**config.mk**
```make
export PLATFORM = ihp-sg13g2
export DESIGN_NAME = usart_rx
export DESIGN_NICKNAME = d
export VERILOG_FILES = /design/src/rtl/usart_pkg.sv /design/src/rtl/usart_sync.sv /design/src/rtl/usart_rx.sv
export SDC_FILE = /design/constraint.sdc
export NUM_CORES = 1
export LEC_CHECK = 0
export ABC_AREA = 1
export BUFFER_PORTS_ARGS = -buffer_cell sg13g2_buf_2
export CAP_MARGIN = 20
export CORE_MARGIN = 20
export CORE_UTILIZATION = 54
export CTS_CLUSTER_SIZE = 5
export DETAILED_ROUTE_END_ITERATION = 12
export GPL_TIMING_DRIVEN = 1
export PLACE_DENSITY = 0.74
export SLEW_MARGIN = 20
export SYNTH_ARGS = -nofsm -noshare
export SYNTH_HDL_FRONTEND = slang
export SYNTH_SLANG_ARGS = --single-unit
```
**constraint.sdc**
```tcl
create_clock -name serial_clock -period 4.7 [get_ports serial_clock]
set_input_delay 0.47 -clock serial_clock [delete_from_list [all_inputs] [get_ports serial_clock]]
set_output_delay 0.47 -clock serial_clock [all_outputs]
set_load 0.02 [all_outputs]
```
**src/rtl/usart_pkg.sv**
```systemverilog
// Shared USART definitions: receiver state encodings, frame width and the
// lowest usable clocks-per-bit setting. Used by both the transmitter and receiver.
package usart_pkg;

    localparam logic [1:0] ST_IDLE  = 2'd0;
    localparam logic [1:0] ST_START = 2'd1;
    localparam logic [1:0] ST_DATA  = 2'd2;
    localparam logic [1:0] ST_STOP  = 2'd3;

    localparam int DATA_BITS = 8;
    localparam int MIN_CPB   = 4;

    // Clamp a programmed clocks-per-bit value to the usable floor
    function automatic logic [11:0] floor_cpb(input logic [11:0] programmed,
                                              input logic [11:0] floor_value);
        return (programmed < floor_value) ? floor_value : programmed;
    endfunction

endpackage

```
**src/rtl/usart_sync.sv**
```systemverilog
// Multi-flop synchronizer for an asynchronous input pin. Resets to 1 so an
// idle-high serial line does not look like a falling edge right after reset.
module usart_sync #(
    parameter int STAGES = 2
) (
    input  logic clk,
    input  logic reset_n,
    input  logic async_in,
    output logic sync_out
);

    logic [STAGES-1:0] stages;

    // Shift the pin through the flop chain; stage 0 is the metastable one
    always_ff @(posedge clk) begin
        if (!reset_n) begin
            stages <= '1;
        end else begin
            stages[0] <= async_in;
            for (int i = 1; i < STAGES; i++) begin
                stages[i] <= stages[i-1];
            end
        end
    end

    assign sync_out = stages[STAGES-1];

endmodule

```
**src/rtl/usart_rx.sv**
```systemverilog
// 8N1 serial receiver. Detects the start edge, checks the start bit at its
// midpoint to reject glitches, samples each data bit mid-bit LSB-first and
// hands the byte over on a valid/ready handshake with framing/overrun pulses.
module usart_rx #(
    parameter int MIN_CPB     = usart_pkg::MIN_CPB,
    parameter int SYNC_STAGES = 2
) (
    input  logic        serial_clock,
    input  logic        reset_n,
    input  logic [11:0] clocks_per_bit,
    input  logic        rx_pin,
    output logic [7:0]  data_out,
    output logic        valid,
    input  logic        ready,
    output logic        busy,
    output logic        framing_error,
    output logic        overrun
);

    import usart_pkg::*;

    logic                 rx_s;
    logic                 rx_prev;
    logic                 falling;
    logic [1:0]           state;
    logic [11:0]          counter;
    logic [2:0]           bit_idx;
    logic [DATA_BITS-1:0] shift_reg;
    logic [11:0]          cpb;
    logic [11:0]          half;

    usart_sync #(
        .STAGES(SYNC_STAGES)
    ) u_sync (
        .clk      (serial_clock),
        .reset_n  (reset_n),
        .async_in (rx_pin),
        .sync_out (rx_s)
    );

    // Effective bit period (never below the floor) and the half-bit start offset
    always_comb begin
        cpb     = floor_cpb(clocks_per_bit, 12'(MIN_CPB));
        half    = cpb >> 1;
        falling = rx_prev & ~rx_s;
    end

    assign busy = (state != ST_IDLE);

    // Frame state machine, bit timing and the output handshake
    always_ff @(posedge serial_clock) begin
        if (!reset_n) begin
            state         <= ST_IDLE;
            counter       <= '0;
            bit_idx       <= '0;
            shift_reg     <= '0;
            rx_prev       <= 1'b1;
            data_out      <= '0;
            valid         <= 1'b0;
            framing_error <= 1'b0;
            overrun       <= 1'b0;
        end else begin
            rx_prev       <= rx_s;
            framing_error <= 1'b0;
            overrun       <= 1'b0;

            if (valid && ready) begin
                valid <= 1'b0;
            end

            case (state)
                ST_IDLE: begin
                    if (falling) begin
                        counter <= half - 12'd1;
                        state   <= ST_START;
                    end
                end
                ST_START: begin
                    if (counter == 12'd0) begin
                        if (!rx_s) begin
                            counter <= cpb - 12'd1;
                            bit_idx <= '0;
                            state   <= ST_DATA;
                        end else begin
                            state <= ST_IDLE;
                        end
                    end else begin
                        counter <= counter - 12'd1;
                    end
                end
                ST_DATA: begin
                    if (counter == 12'd0) begin
                        shift_reg <= {rx_s, shift_reg[DATA_BITS-1:1]};
                        counter   <= cpb - 12'd1;
                        if (bit_idx == 3'(DATA_BITS - 1)) begin
                            state <= ST_STOP;
                        end else begin
                            bit_idx <= bit_idx + 3'd1;
                        end
                    end else begin
                        counter <= counter - 12'd1;
                    end
                end
                ST_STOP: begin
                    if (counter == 12'd0) begin
                        state <= ST_IDLE;
                        if (rx_s) begin
                            if (!valid || ready) begin
                                data_out <= shift_reg;
                                valid    <= 1'b1;
                            end else begin
                                overrun <= 1'b1;
                            end
                        end else begin
                            framing_error <= 1'b1;
                        end
                    end else begin
                        counter <= counter - 12'd1;
                    end
                end
                default: state <= ST_IDLE;
            endcase
        end
    end

endmodule

```
# Word-level counts from Yosys, hierarchy flattened
# Index checks and enable logic that the tools add are counted.
[word_totals] regBits=39 input_bits=16
[op_classes] n_addsub=4 order_cmp=1 n_eq_ne=13 n_mux=26 bitwise_logic=2 n_reduce_logical=14
[ops] op="two-way mux 12 bit" count=6
[ops] op="case mux 12 bit (4 select lines)" count=1
[ops] op="subtractor 12 x 1 -> 12 bit, second input constant" count=2
[ops] op="inequality test 2 bit, second input constant" count=8
[ops] op="logical NOT 12 bit" count=1
[ops] op="< comparator 12 x 3 -> 1 bit, second input constant" count=1
[ops] op="two-way mux 2 bit" count=6
[ops] op="two-way mux 3 bit" count=4
[ops] op="subtractor 11 x 1 -> 12 bit, second input constant" count=1
[ops] op="AND reduction 5 bit" count=2
[ops] op="case mux 2 bit (4 select lines)" count=1
[ops] op="AND reduction 4 bit" count=2
[ops] op="two-way mux 1 bit" count=7
[ops] op="case mux 3 bit (2 select lines)" count=1
[ops] op="AND reduction 3 bit" count=2
[ops] op="== test 2 bit, second input constant" count=2
[ops] op="nonzero test 2 bit" count=2
[ops] op="adder 3 x 1 -> 3 bit, second input constant" count=1
[ops] op="== test 3 bit, second input constant" count=1
[ops] op="inequality test 3 bit, second input constant" count=1
[ops] op="== test 2 x 1 -> 1 bit, second input constant" count=1
[ops] op="logical NOT 2 bit" count=1
[ops] op="AND reduction 2 bit" count=1
[ops] op="AND 1 bit" count=1
[ops] op="other kinds (4)" count=4

# Longest topological paths before layout
# Gate-level depths: netlist of the first run.
[depth] ltp_word=6 ltp_mapped=14

# Hierarchy
# From an unflattened synthesis of the first run, not the netlist that was laid out.
[unflattened] cells_unflattened=366 area_unflattened_um2=4630.2
[modules_own_cells] module="usart_rx" n_inst=1 cells_each=359 area_each_um2=4488.7
[modules_own_cells] module="usart_sync" n_inst=1 cells_each=7 area_each_um2=141.5

# Worst setup path after synthesis of the first run
# No wires, ideal clock.
[synth_path] path_type="in2reg" start="in clocks_per_bit[8]" end="reg counter[8]" setup_ns=0.123 arrival_ns=1.570 required_time_ns=4.577 path_slack_ns=3.007 cell_stages=13 path_buffers=0 path_cell_list="nor2_1 > nor2b_1 > nand2_1 > nand3_1 > nor2_1 > nand2_1 > nor2_2 > nand3_1 > inv_1 > nor2_1 > nand2_1 > nand2_1 > a21oi_1"
[synth_between] elab_chain_len=6 word_cells_on_any_way=9 classes_between="add/sub: 2; order compare: 1; mux: 6"
[synth_lines] item="start, declared" line="usart_rx.sv:10" source="input logic [11:0] clocks_per_bit,"
[synth_lines] item="< comparator 12 x 3 -> 1 bit" line="usart_pkg.sv:16" source="return (programmed < floor_value) ? floor_value : programmed;"
[synth_lines] item="two-way mux 12 bit (*)" line="usart_pkg.sv:16"
[synth_lines] item="subtractor 12 x 1 -> 12 bit" line="usart_rx.sv:81, usart_rx.sv:94"
[synth_lines] item="two-way mux 12 bit" line="usart_rx.sv:80" source="if (!rx_s) begin"
[synth_lines] item="two-way mux 12 bit" line="usart_rx.sv:79" source="if (counter == 12'd0) begin"
[synth_lines] item="case mux 12 bit (4 select lines) (*)" line="usart_rx.sv:71" source="case (state)"
[synth_lines] item="end signal, assigned" line="usart_rx.sv:74" source="counter <= half - 12'd1;"
[synth_lines] item="end signal, assigned" line="usart_rx.sv:81" source="counter <= cpb - 12'd1;"
[synth_lines] item="end signal, assigned" line="usart_rx.sv:94" source="counter <= cpb - 12'd1;"
[synth_lines] item="end, declared" line="usart_rx.sv:26" source="logic [11:0] counter;"
# Every way passes the cells marked *; elsewhere a longest branch is shown, timed or not. The select of a mux whose other input is x is not followed.
# A chain may end at the register's enable or synchronous reset.

# Final worst setup path of the first run
[layout_path] start="reg counter[0]" end="reg shift_reg[2]"
[layout_between] elab_chain_len=2
[layout_lines] item="start signal, assigned" line="usart_rx.sv:74"
[layout_lines] item="start signal, assigned" line="usart_rx.sv:81"
[layout_lines] item="start signal, assigned" line="usart_rx.sv:88" source="counter <= counter - 12'd1;"
[layout_lines] item="logical NOT 12 bit" line="usart_rx.sv:92" source="if (counter == 12'd0) begin"
[layout_lines] item="AND reduction 2 bit (no source line)"
[layout_lines] item="end signal, assigned" line="usart_rx.sv:93" source="shift_reg <= {rx_s, shift_reg[DATA_BITS-1:1]};"
[layout_lines] item="end, declared" line="usart_rx.sv:28" source="logic [DATA_BITS-1:0] shift_reg;"
# Every way passes these cells.

==> flow_summary.yaml, run 1 <==
status:
  outcome: "finished clean"
sta:
  fanout_violations: 0
  max_slew_margin_pct: 90.0
  setup_ws_ns: 2.71
  tns_ns: 0
  rsz0062_at_grt: "false"
  slew_viol_final: 0
  final_hold_viol_count: 0
  setup_viol: 0
  min_period_ns: 1.99
  whs_ns: 0.260
  max_freq_ghz: 0.502
  clock_skew_ns: 0.00446
  fin_crit_sh_pct: 42.4
  worstMarginPinSlew_ns: 0.250
setup_path:
  reg2reg_to: "shift_reg[2]$_SDFFE_PN0P_"
  critPathRequiredTime_ns: 4.80
  r2r-start: "counter[0]$_SDFFE_PN0P_"
  rrSetupSlack_ns: 2.71
  max_stage_delay_ns: 0.24
  cp_slowest_cell: "nand3_1"
  setup.worst_path.start_class: "flip-flop"
  endpoint_kind: "flip-flop"
  setup.worst_path.class: "flip-flop to flip-flop"
  crit_chain: "nor3_2 > nand2_2 > nor2_2 > nand2_2 > nor2_2 > nand3_1 > nor2_2 > nand2_2 > nor2_2 > nand2_2 > buf_1 > buf_1 > o21ai_1 > a21oi_1"
  path_max_fanout: 8
  crit_family: "simple AND/OR/NAND/NOR gates"
  worst_r2r_path_depth: 14
  cp.arrival_ns: 2.09
  cp_num_buf_inv: 2
clock_network:
  cts_resized: 0
  clk_latency_ns: 0.22
  cts_sinks: 39
  htree_levels: 3
  path_clk_slew_ns: 0.04
  cts_tree: "done"
  postCtsSetupBuffers: 0
  cts_buffer_depth: 2
  numCtsBuffers: 9
  cts-root-buf: "buf_4"
  cts_hold_buf: 0
detailed_routing:
  vias: 2230
  drt_iter0_markers: 77
  routed_wirelength_um: 7740
  route.detailed.drc: 0
  wl_per_cell_um: 18.1
  vias_per_cell: 5.21
  ant_nets: 0
  firstDrtPassIters: 4
job:
  drv_cap: 0
power:
  p_sw_uw: 349
  p_leak_uw: 0.185
  sw_frac_of_total_pct: 32.4
  p_seq_share_pct: 50.4
  pwr_density_cell_mw_per_mm2: 208
  power.internal_uw: 729
  power_frac_comb_pct: 36.6
  power_uw: 1080
  power.share.clock_pct: 12.9
  ir_worst_vdd_mv: 2.45
worst_hold_path:
  hp-start: "u_sync.stages[0]$_SDFF_PN1_"
  whs_endpoint: "u_sync.stages[1]$_SDFF_PN1_"
  hold_class: "flip-flop to flip-flop"
  hold_path_depth: 1
die:
  core_area_mm2: 0.00793
  io_pins: 28
  taps: 0
  die_h_um: 132
  row_count: 23
  fp.dieW_um: 132
  fp.dieArea_mm2: 0.0173
  start_util_pct: 57.1
global_routing:
  first_global_vias: 2257
  grt_max_degree: 9
  grt_usage_pct: 6.47
  antenna_found_initial: 0
  grt_overflow_total: 0
  grt_pass1_wl_um: 12700
synth:
  synth_area_mm2: 0.00453
  syn_avg_cell_area_um2: 12.9
  synth_seq_area_share_pct: 42.2
  ys_warn_count: 1
  synthCells: 350
  ys_ff_latch: 39
  synthDistinctLibCells: 25
placed_design:
  place_congestion: 0.477
  place_ws_ns: 2.64
  port_buffers: 27
  dp_hpwl_um: 6260
  dpl_cell_area_mm2: 0.00505
finish:
  nets: 445
  areaGrowthSynthToFinish_pct: 14.4
  diodes: 0
  most-common-layout-cells: "nand2_1, inv_1, nor2_1"
  post-route-cell-area_mm2: 0.00518
  drive_gt1_share_pct: 12.4
  fillers: 444
  final_common_cell: "nand2_1"
  largest_reg_flops: 12
-- metrics by stage --
| stage | utilization [%] | instances |
|---|---|---|
| global placement | 63.6 | 418 |
| CTS | 65.4 | 428 |
| detailed placement | 63.6 | 418 |
| global route | 65.4 | 428 |
| floorplan | - | 388 |
| finish | 65.4 | 428 |
-- cells by family after synthesis --
logic type      after synthesis  synth area share [%]
compound gates               66                  13.5
xor+xnor                     17                  5.45
buf+inv                      53                  7.45
flops                        39                  42.2
other cells                   1                 0.160
simple gates                174                  31.3
-- Yosys cell counts (all sizes together) --
cell type	number	share of area (%)
nor2	46	7.8
o21ai	24	4.8
tiehi	1	0.16
xnor2	16	5.1
a21oi	36	7.2
xor2	1	0.32
nand3b	1	0.28
nand4	1	0.24
inv	44	5.4
nand3	20	4.0
a21o	1	0.28
buf	9	2.0
nor2b	6	1.2
nand2b	7	1.4
nand2	82	14
dfrbpq	39	42
nor3	11	2.5
a22oi	5	1.2
-- final cells by class --
cell class	count	area, um^2	area share (%)
clock buffer	9	131	2.52
clock inverter	1	5.44	0.105
inverter	44	245	4.73
multi-input combinational	257	2280	43.9
sequential	39	1910	36.9
tie	39	283	5.46
timing repair buffer	39	332	6.41
-- worst register-to-register path, stage delays in order (launching register included) --
cell and delay (ns):
dfrbpq_1 0.23, nor3_2 0.15, nand2_2 0.08, nor2_2 0.08, nand2_2 0.08, nor2_2 0.09
nand3_1 0.24, nor2_2 0.13, nand2_2 0.07, nor2_2 0.17, nand2_2 0.09, buf_1 0.15
buf_1 0.16, o21ai_1 0.11, a21oi_1 0.05
-- worst max path at each step --
stage | from | end | slack [ns] | depth (start not counted)
5_1_grt | counter[0]$_SDFFE_PN0P_ | data_out[4]$_SDFFE_PN0P_ | 2.51 | 12
3_5_place_dp | clocks_per_bit[8] | counter[9]$_SDFFE_PN0P_ | 2.64 | 13
4_1_cts | counter[0]$_SDFFE_PN0P_ | data_out[4]$_SDFFE_PN0P_ | 2.70 | 12
2_1_floorplan | clocks_per_bit[8] | counter[8]$_SDFFE_PN0P_ | 3.01 | 13
6_report | counter[0]$_SDFFE_PN0P_ | shift_reg[2]$_SDFFE_PN0P_ | 2.71 | 14
3_3_place_gp | clocks_per_bit[8] | counter[7]$_SDFFE_PN0P_ | 2.69 | 13
-- power by group through the flow --
stage          Combinational, uW  Sequential [uW]  Clock (uW)
2_1_floorplan                319              541           0
3_3_place_gp                 388              548           0
3_5_place_dp                 392              549           0
4_1_cts                      395              544         145
5_1_grt                      445              547         156
6_report                     395              543         139
-- routing by layer --
| metal | share of wire [%] | GRT usage (%) | routed length (um) |
|---|---|---|---|
| Metal5 | 0 | 0 | 0 |
| Metal3 | 46 | 10.7 | 3560 |
| Metal2 | 51 | 15.7 | 3970 |
| Metal4 | 2.7 | 0.136 | 207 |
Note: power is estimated with default switching activity, not from simulation.
==> run 2: changes to the inputs <==
--- a/config.mk
+++ b/config.mk
@@ -13,7 +13,7 @@
 export CTS_CLUSTER_SIZE = 5
 export DETAILED_ROUTE_END_ITERATION = 12
 export GPL_TIMING_DRIVEN = 1
-export PLACE_DENSITY = 0.74
+export PLACE_DENSITY = 0.77
 export SLEW_MARGIN = 20
 export SYNTH_ARGS = -nofsm -noshare
 export SYNTH_HDL_FRONTEND = slang
==> constraint.sdc (replaced) <==
create_clock -name serial_clock -period 1.7 [get_ports serial_clock]
set_input_delay 0.17 -clock serial_clock [delete_from_list [all_inputs] [get_ports serial_clock]]
set_output_delay 0.17 -clock serial_clock [all_outputs]
set_load 0.02 [all_outputs]
==> run 2 against run 1 <==
  * Clock skew is 0.0032 ns higher
  * Maximum frequency is 21% higher
  * Sequential share of layout area is 1.5 points lower
  * Combinational power grew to 3.2 times the previous value
  * Critical path type unchanged
  * Largest cell class unchanged
  * Largest power group unchanged
==> flow_summary.yaml, run 2 (same netlist as run 1, synthesis figures left out) <==
status:
  outcome: "finished clean"
detailed_routing:
  drt_iter0_markers: 139
  vias_per_cell: 5.26
  vias: 2372
  wl_per_cell_um: 17.8
  ant_nets: 0
  route.detailed.drc: 0
  firstDrtPassIters: 4
  routed_wirelength_um: 8020
finish:
  utilization_pct: 68.2
  drive_gt1_share_pct: 13.5
  nets: 468
  largest_reg_flops: 12
  fillers: 426
  areaGrowthSynthToFinish_pct: 19.3
  most-common-layout-cells: "nand2_1, inv_1, nor2_1"
  diodes: 0
  final_common_cell: "nand2_1"
setup_path:
  worst_r2r_path_depth: 14
  setup.worst_path.start_class: "flip-flop"
  rrSetupSlack_ns: 0.05
  cp.arrival_ns: 1.75
  setup.worst_path.class: "flip-flop to flip-flop"
  path_max_fanout: 6
  endpoint_kind: "flip-flop"
  critPathRequiredTime_ns: 1.80
clock_network:
  cts_buffer_depth: 2
  cts_sinks: 39
  cts-root-buf: "buf_4"
  cts_tree: "done"
  path_clk_slew_ns: 0.04
  clk_latency_ns: 0.22
  htree_levels: 3
  numCtsBuffers: 9
die:
  start_util_pct: 57.1
  fp.dieW_um: 132
  io_pins: 28
  die_h_um: 132
  row_count: 23
  taps: 0
  core_area_mm2: 0.00793
  fp.dieArea_mm2: 0.0173
global_routing:
  grt_overflow_total: 0
  first_global_vias: 2407
  grt_pass1_wl_um: 13400
  grt_max_degree: 9
  grt_usage_pct: 6.59
  antenna_found_initial: 0
placed_design:
  port_buffers: 27
  dp_hpwl_um: 6550
  place_congestion: 0.475
  place_ws_ns: 0.00415
worst_hold_path:
  hold_path_depth: 2
  hold_class: "input port to flip-flop"
power:
  p_leak_uw: 0.177
  sw_frac_of_total_pct: 32.1
  ir_worst_vdd_mv: 18.1
  p_seq_share_pct: 47.6
  power_uw: 3150
  pwr_density_cell_mw_per_mm2: 582
  power.internal_uw: 2140
  power_frac_comb_pct: 40.2
  p_sw_uw: 1010
  power.share.clock_pct: 12.2
sta:
  max_slew_margin_pct: 90.8
  worstMarginPinSlew_ns: 0.231
  slew_viol_final: 0
  fanout_violations: 0
  setup_viol: 0
  clock_skew_ns: 0.00767
  max_freq_ghz: 0.605
  setup_ws_ns: 0.0481
  fin_crit_sh_pct: 97.2
  min_period_ns: 1.65
  rsz0062_at_grt: "true"
  final_hold_viol_count: 0
job:
  drv_cap: 0
## run 2: worst max-delay path, stage by stage (launching register included)
cell and delay, ns:
dfrbpq_2 0.20, nor3_2 0.12, nand2_2 0.08, nor2_2 0.08, nand2_2 0.08, nor2_2 0.08, nand3_1 0.12, buf_2 0.12
nor2_2 0.07, nand2_2 0.07, nor2_2 0.12, nand2_2 0.13, buf_8 0.12, o21ai_1 0.10, a21oi_1 0.05
## run 2: repair_timing
action / 4_1_cts / 5_1_grt
hold buffers: 0 / 0
setup buffers: 2 / 9
gates cloned: 0 / 0
pin swaps: 1 / 8
endpoints found under the setup margin: 9 / 32
gates resized for setup: 0 / 11
hold endpoints to repair: 0 / 0
## run 2: final timing paths
check,startpoint,end
setup reg to reg,counter[1]$_SDFFE_PN0P_,shift_reg[2]$_SDFFE_PN0P_
hold / removal,rx_pin,u_sync.stages[0]$_SDFF_PN1_
setup / recovery,counter[1]$_SDFFE_PN0P_,shift_reg[2]$_SDFFE_PN0P_
hold reg to reg,u_sync.stages[0]$_SDFF_PN1_,u_sync.stages[1]$_SDFF_PN1_
## run 2: metal layers
metal / routed length, um / global-route usage, % / vias up
Metal1: - / - / 1312
Metal5: 0 / 0 / -
Metal3: 3480 / 10.6 / 42
Metal2: 4340 / 16.5 / 1018
Metal4: 198 / 0 / 0
## run 2: per-stage QoR
stage | TNS (ns) | cell area [um^2] | cells | hold slack (ns)
after floorplan | 0 | 4810 | 388 | 0.253
after global placement | 0 | 5130 | 430 | 0.254
after detailed placement | 0 | 5130 | 430 | 0.265
after CTS | 0 | 5290 | 442 | 0.108
after global routing | -0.189 | 5410 | 451 | 0.106
final | 0 | 5410 | 451 | 0.120
## run 2: cell type report
type                            count  area [um^2]  area share [%]
Clock inverter                      1         5.44           0.101
Multi-Input combinational cell    257         2280            42.1
Timing Repair Buffer               62          553            10.2
Tie cell                           39          283            5.23
Sequential cell                    39         1910            35.4
Inverter                           44          245            4.53
Clock buffer                        9          131            2.42
## run 2: power by group through the flow
stage | Clock (uW) | Sequential [uW] | Combinational, uW
after floorplan | 0 | 1490 | 882
after global placement | 0 | 1510 | 1110
after detailed placement | 0 | 1510 | 1140
after CTS | 402 | 1500 | 1160
after global routing | 426 | 1510 | 1420
final | 385 | 1500 | 1270
==> run 3: changes to the inputs <==
--- a/config.mk
+++ b/config.mk
@@ -13,7 +13,7 @@
 export CTS_CLUSTER_SIZE = 5
 export DETAILED_ROUTE_END_ITERATION = 12
 export GPL_TIMING_DRIVEN = 1
-export PLACE_DENSITY = 0.77
+export PLACE_DENSITY = 0.74
 export SLEW_MARGIN = 20
 export SYNTH_ARGS = -nofsm -noshare
 export SYNTH_HDL_FRONTEND = slang
==> constraint.sdc (replaced) <==
create_clock -name serial_clock -period 1.6 [get_ports serial_clock]
set_input_delay 0.16 -clock serial_clock [delete_from_list [all_inputs] [get_ports serial_clock]]
set_output_delay 0.16 -clock serial_clock [all_outputs]
set_load 0.02 [all_outputs]
==> run 3 against run 2 <==
  * Critical path depth is the same
  * Power grew 18%
  * Global-route usage grew 0.35 points
  * Via count grew 4.0%
  * Clock power grew 8.6%
  * Setup slack lost 0.028 ns
  * Clock skew shrank 0.0030 ns
  * Utilization grew 3.5 points
  * Largest cell class unchanged
  * Register-to-register slack lost 0.03 ns
  * Critical endpoint is now bit_idx[1]$_SDFFE_PN0P_
  * Wire length grew 9.2%
  * Highest routed layer unchanged
  * Combinational power grew 33%
  * Die area is the same
==> flow_summary.yaml, run 3 (same netlist as run 1, synthesis figures left out) <==
finish:
  drive_gt1_share_pct: 17.6
  final_cell_count_no_fill: 471
  final_common_cell: "nand2_1"
  multiInputGateArea_mm2: 0.00233
  largest_reg_flops: 12
  most-common-layout-cells: "nand2_1, inv_1, buf_1"
  diodes: 0
  areaGrowthSynthToFinish_pct: 25.4
  seq_area_mm2: 0.00191
  nets: 488
  fillers: 399
setup_path:
  worst_r2r_path_depth: 14
  r2r-start: "counter[1]$_SDFFE_PN0P_"
  path_max_fanout: 7
  critPathRequiredTime_ns: 1.71
  reg2reg_to: "bit_idx[1]$_SDFFE_PN0P_"
  setup.worst_path.class: "flip-flop to flip-flop"
  setup.worst_path.start_class: "flip-flop"
  cp.arrival_ns: 1.69
  rrSetupSlack_ns: 0.02
  endpoint_kind: "flip-flop"
sta:
  clock_skew_ns: 0.00470
  worstMarginPinSlew_ns: 0.242
  min_period_ns: 1.58
  max_slew_margin_pct: 90.3
  fin_crit_sh_pct: 98.7
  rsz0062_at_grt: "true"
  slew_viol_final: 0
  fanout_violations: 0
  max_freq_ghz: 0.633
  setup_viol: 0
  final_hold_viol_count: 0
clock_network:
  numCtsBuffers: 9
  cts-root-buf: "buf_4"
  cts_tree: "done"
  htree_levels: 3
  path_clk_slew_ns: 0.04
  cts_sinks: 39
  clk_latency_ns: 0.22
  cts_buffer_depth: 2
die:
  start_util_pct: 57.1
  row_count: 23
  fp.dieArea_mm2: 0.0173
  taps: 0
  core_area_mm2: 0.00793
  die_h_um: 132
  io_pins: 28
  fp.dieW_um: 132
detailed_routing:
  route.detailed.drc: 0
  vias_per_cell: 5.24
  wl_metal3_um: 3810
  ant_nets: 0
  wl_metal4_um: 217
  firstDrtPassIters: 4
  wl_per_cell_um: 18.6
  vias: 2468
  drt-metal2-wl_um: 4730
  drt_iter0_markers: 92
  routed_wirelength_um: 8760
power:
  p_leak_uw: 0.167
  power_uw: 3700
  pwr_density_cell_mw_per_mm2: 651
  ir_worst_vdd_mv: 3.79
global_routing:
  grt_usage_pct: 6.94
  antenna_found_initial: 0
  grt_max_degree: 9
  grt_pass1_wl_um: 13800
  first_global_vias: 2450
  grt_overflow_total: 0
worst_hold_path:
  hp-start: "rx_pin"
  hold_path_depth: 2
  whs_endpoint: "u_sync.stages[0]$_SDFF_PN1_"
  hold_class: "input port to flip-flop"
placed_design:
  port_buffers: 27
  dpl.cell_count: 434
  dp_hpwl_um: 6720
  place_congestion: 0.477
status:
  outcome: "finished clean"
job:
  drv_cap: 0
run 3: cell count changes in the layout (fill, tap and decap cells not counted), moves of 3 or more:
cell,delta
nand2_2,+6
nand2_1,-6
nor2b_2,+3
nor2b_1,-3
buf_2,+3
buf_1,+13
buf_8,+4
run 3: worst max-delay path by stage:
| stage | startpoint | slack (ns) | end | cells after the start |
|---|---|---|---|---|
| 2_1_floorplan | counter[0]$_SDFFE_PN0P_ | 0.02 | shift_reg[5]$_SDFFE_PN0P_ | 13 |
| 3_3_place_gp | counter[2]$_SDFFE_PN0P_ | 0.04 | counter[10]$_SDFFE_PN0P_ | 13 |
| 3_5_place_dp | counter[2]$_SDFFE_PN0P_ | -0.07 | shift_reg[3]$_SDFFE_PN0P_ | 14 |
| 4_1_cts | counter[2]$_SDFFE_PN0P_ | -0.0002 | shift_reg[3]$_SDFFE_PN0P_ | 14 |
| 5_1_grt | counter[1]$_SDFFE_PN0P_ | -0.1 | shift_reg[3]$_SDFFE_PN0P_ | 14 |
| 6_report | counter[1]$_SDFFE_PN0P_ | 0.02 | bit_idx[1]$_SDFFE_PN0P_ | 14 |
run 3: layout make-up:
type | count | share of cell area, %
multi-input combinational | 257 | 41.1
inverter | 44 | 4.34
timing repair buffer | 82 | 13.5
tie | 39 | 4.98
clock inverter | 1 | 0.0958
clock buffer | 9 | 2.30
sequential | 39 | 33.7
run 3: where the power goes:
part           switching [uW]  internal [uW]  total, uW
registers                78.7           1510       1590
clock network             210            208        418
logic                     932            763       1690
total                    1220           2480       3700
run 3: timing repair:
action | CTS | global route
setup buffers | 14 | 14
endpoints found under the setup margin | 21 | 34
resized for setup | 9 | 31
hold buffers | 0 | 0
pin swaps | 3 | 16
run 3: per-layer routing:
| metal | up-vias | track usage, % | part of all wire, % |
|---|---|---|---|
| Metal5 | - | 0 | 0 |
| Metal4 | 0 | 0 | 2.5 |
| Metal3 | 47 | 11.2 | 44 |
| Metal2 | 1073 | 17.3 | 54 |
| Metal1 | 1348 | - | - |
run 3: critical path, stage by stage (launching register included):
cell,delay [ns]
dfrbpq_2,0.20
nor3_2,0.12
nand2_2,0.08
nor2_2,0.08
nand2_2,0.08
nor2_2,0.07
nand3_1,0.10
buf_2,0.11
nor3_2,0.10
nand2_2,0.11
buf_8,0.11
nor2b_2,0.08
inv_2,0.05
o21ai_1,0.12
nor3_1,0.06
run 3: per-stage QoR:
| step | utilization [%] | hold WS, ns | area (um^2) | TNS [ns] | setup WS (ns) |
|---|---|---|---|---|---|
| 2_1_floorplan | - | 0.253 | 4810 | 0 | 0.0248 |
| 3_3_place_gp | 65.1 | 0.255 | 5160 | 0 | 0.0396 |
| 3_5_place_dp | 65.1 | 0.262 | 5160 | -0.728 | -0.0740 |
| 4_1_cts | 68.6 | 0.0889 | 5440 | -0.000211 | -0.000211 |
| 5_1_grt | 71.7 | 0.0738 | 5680 | -2.09 | -0.0990 |
| 6_report | 71.7 | 0.102 | 5680 | 0 | 0.0202 |
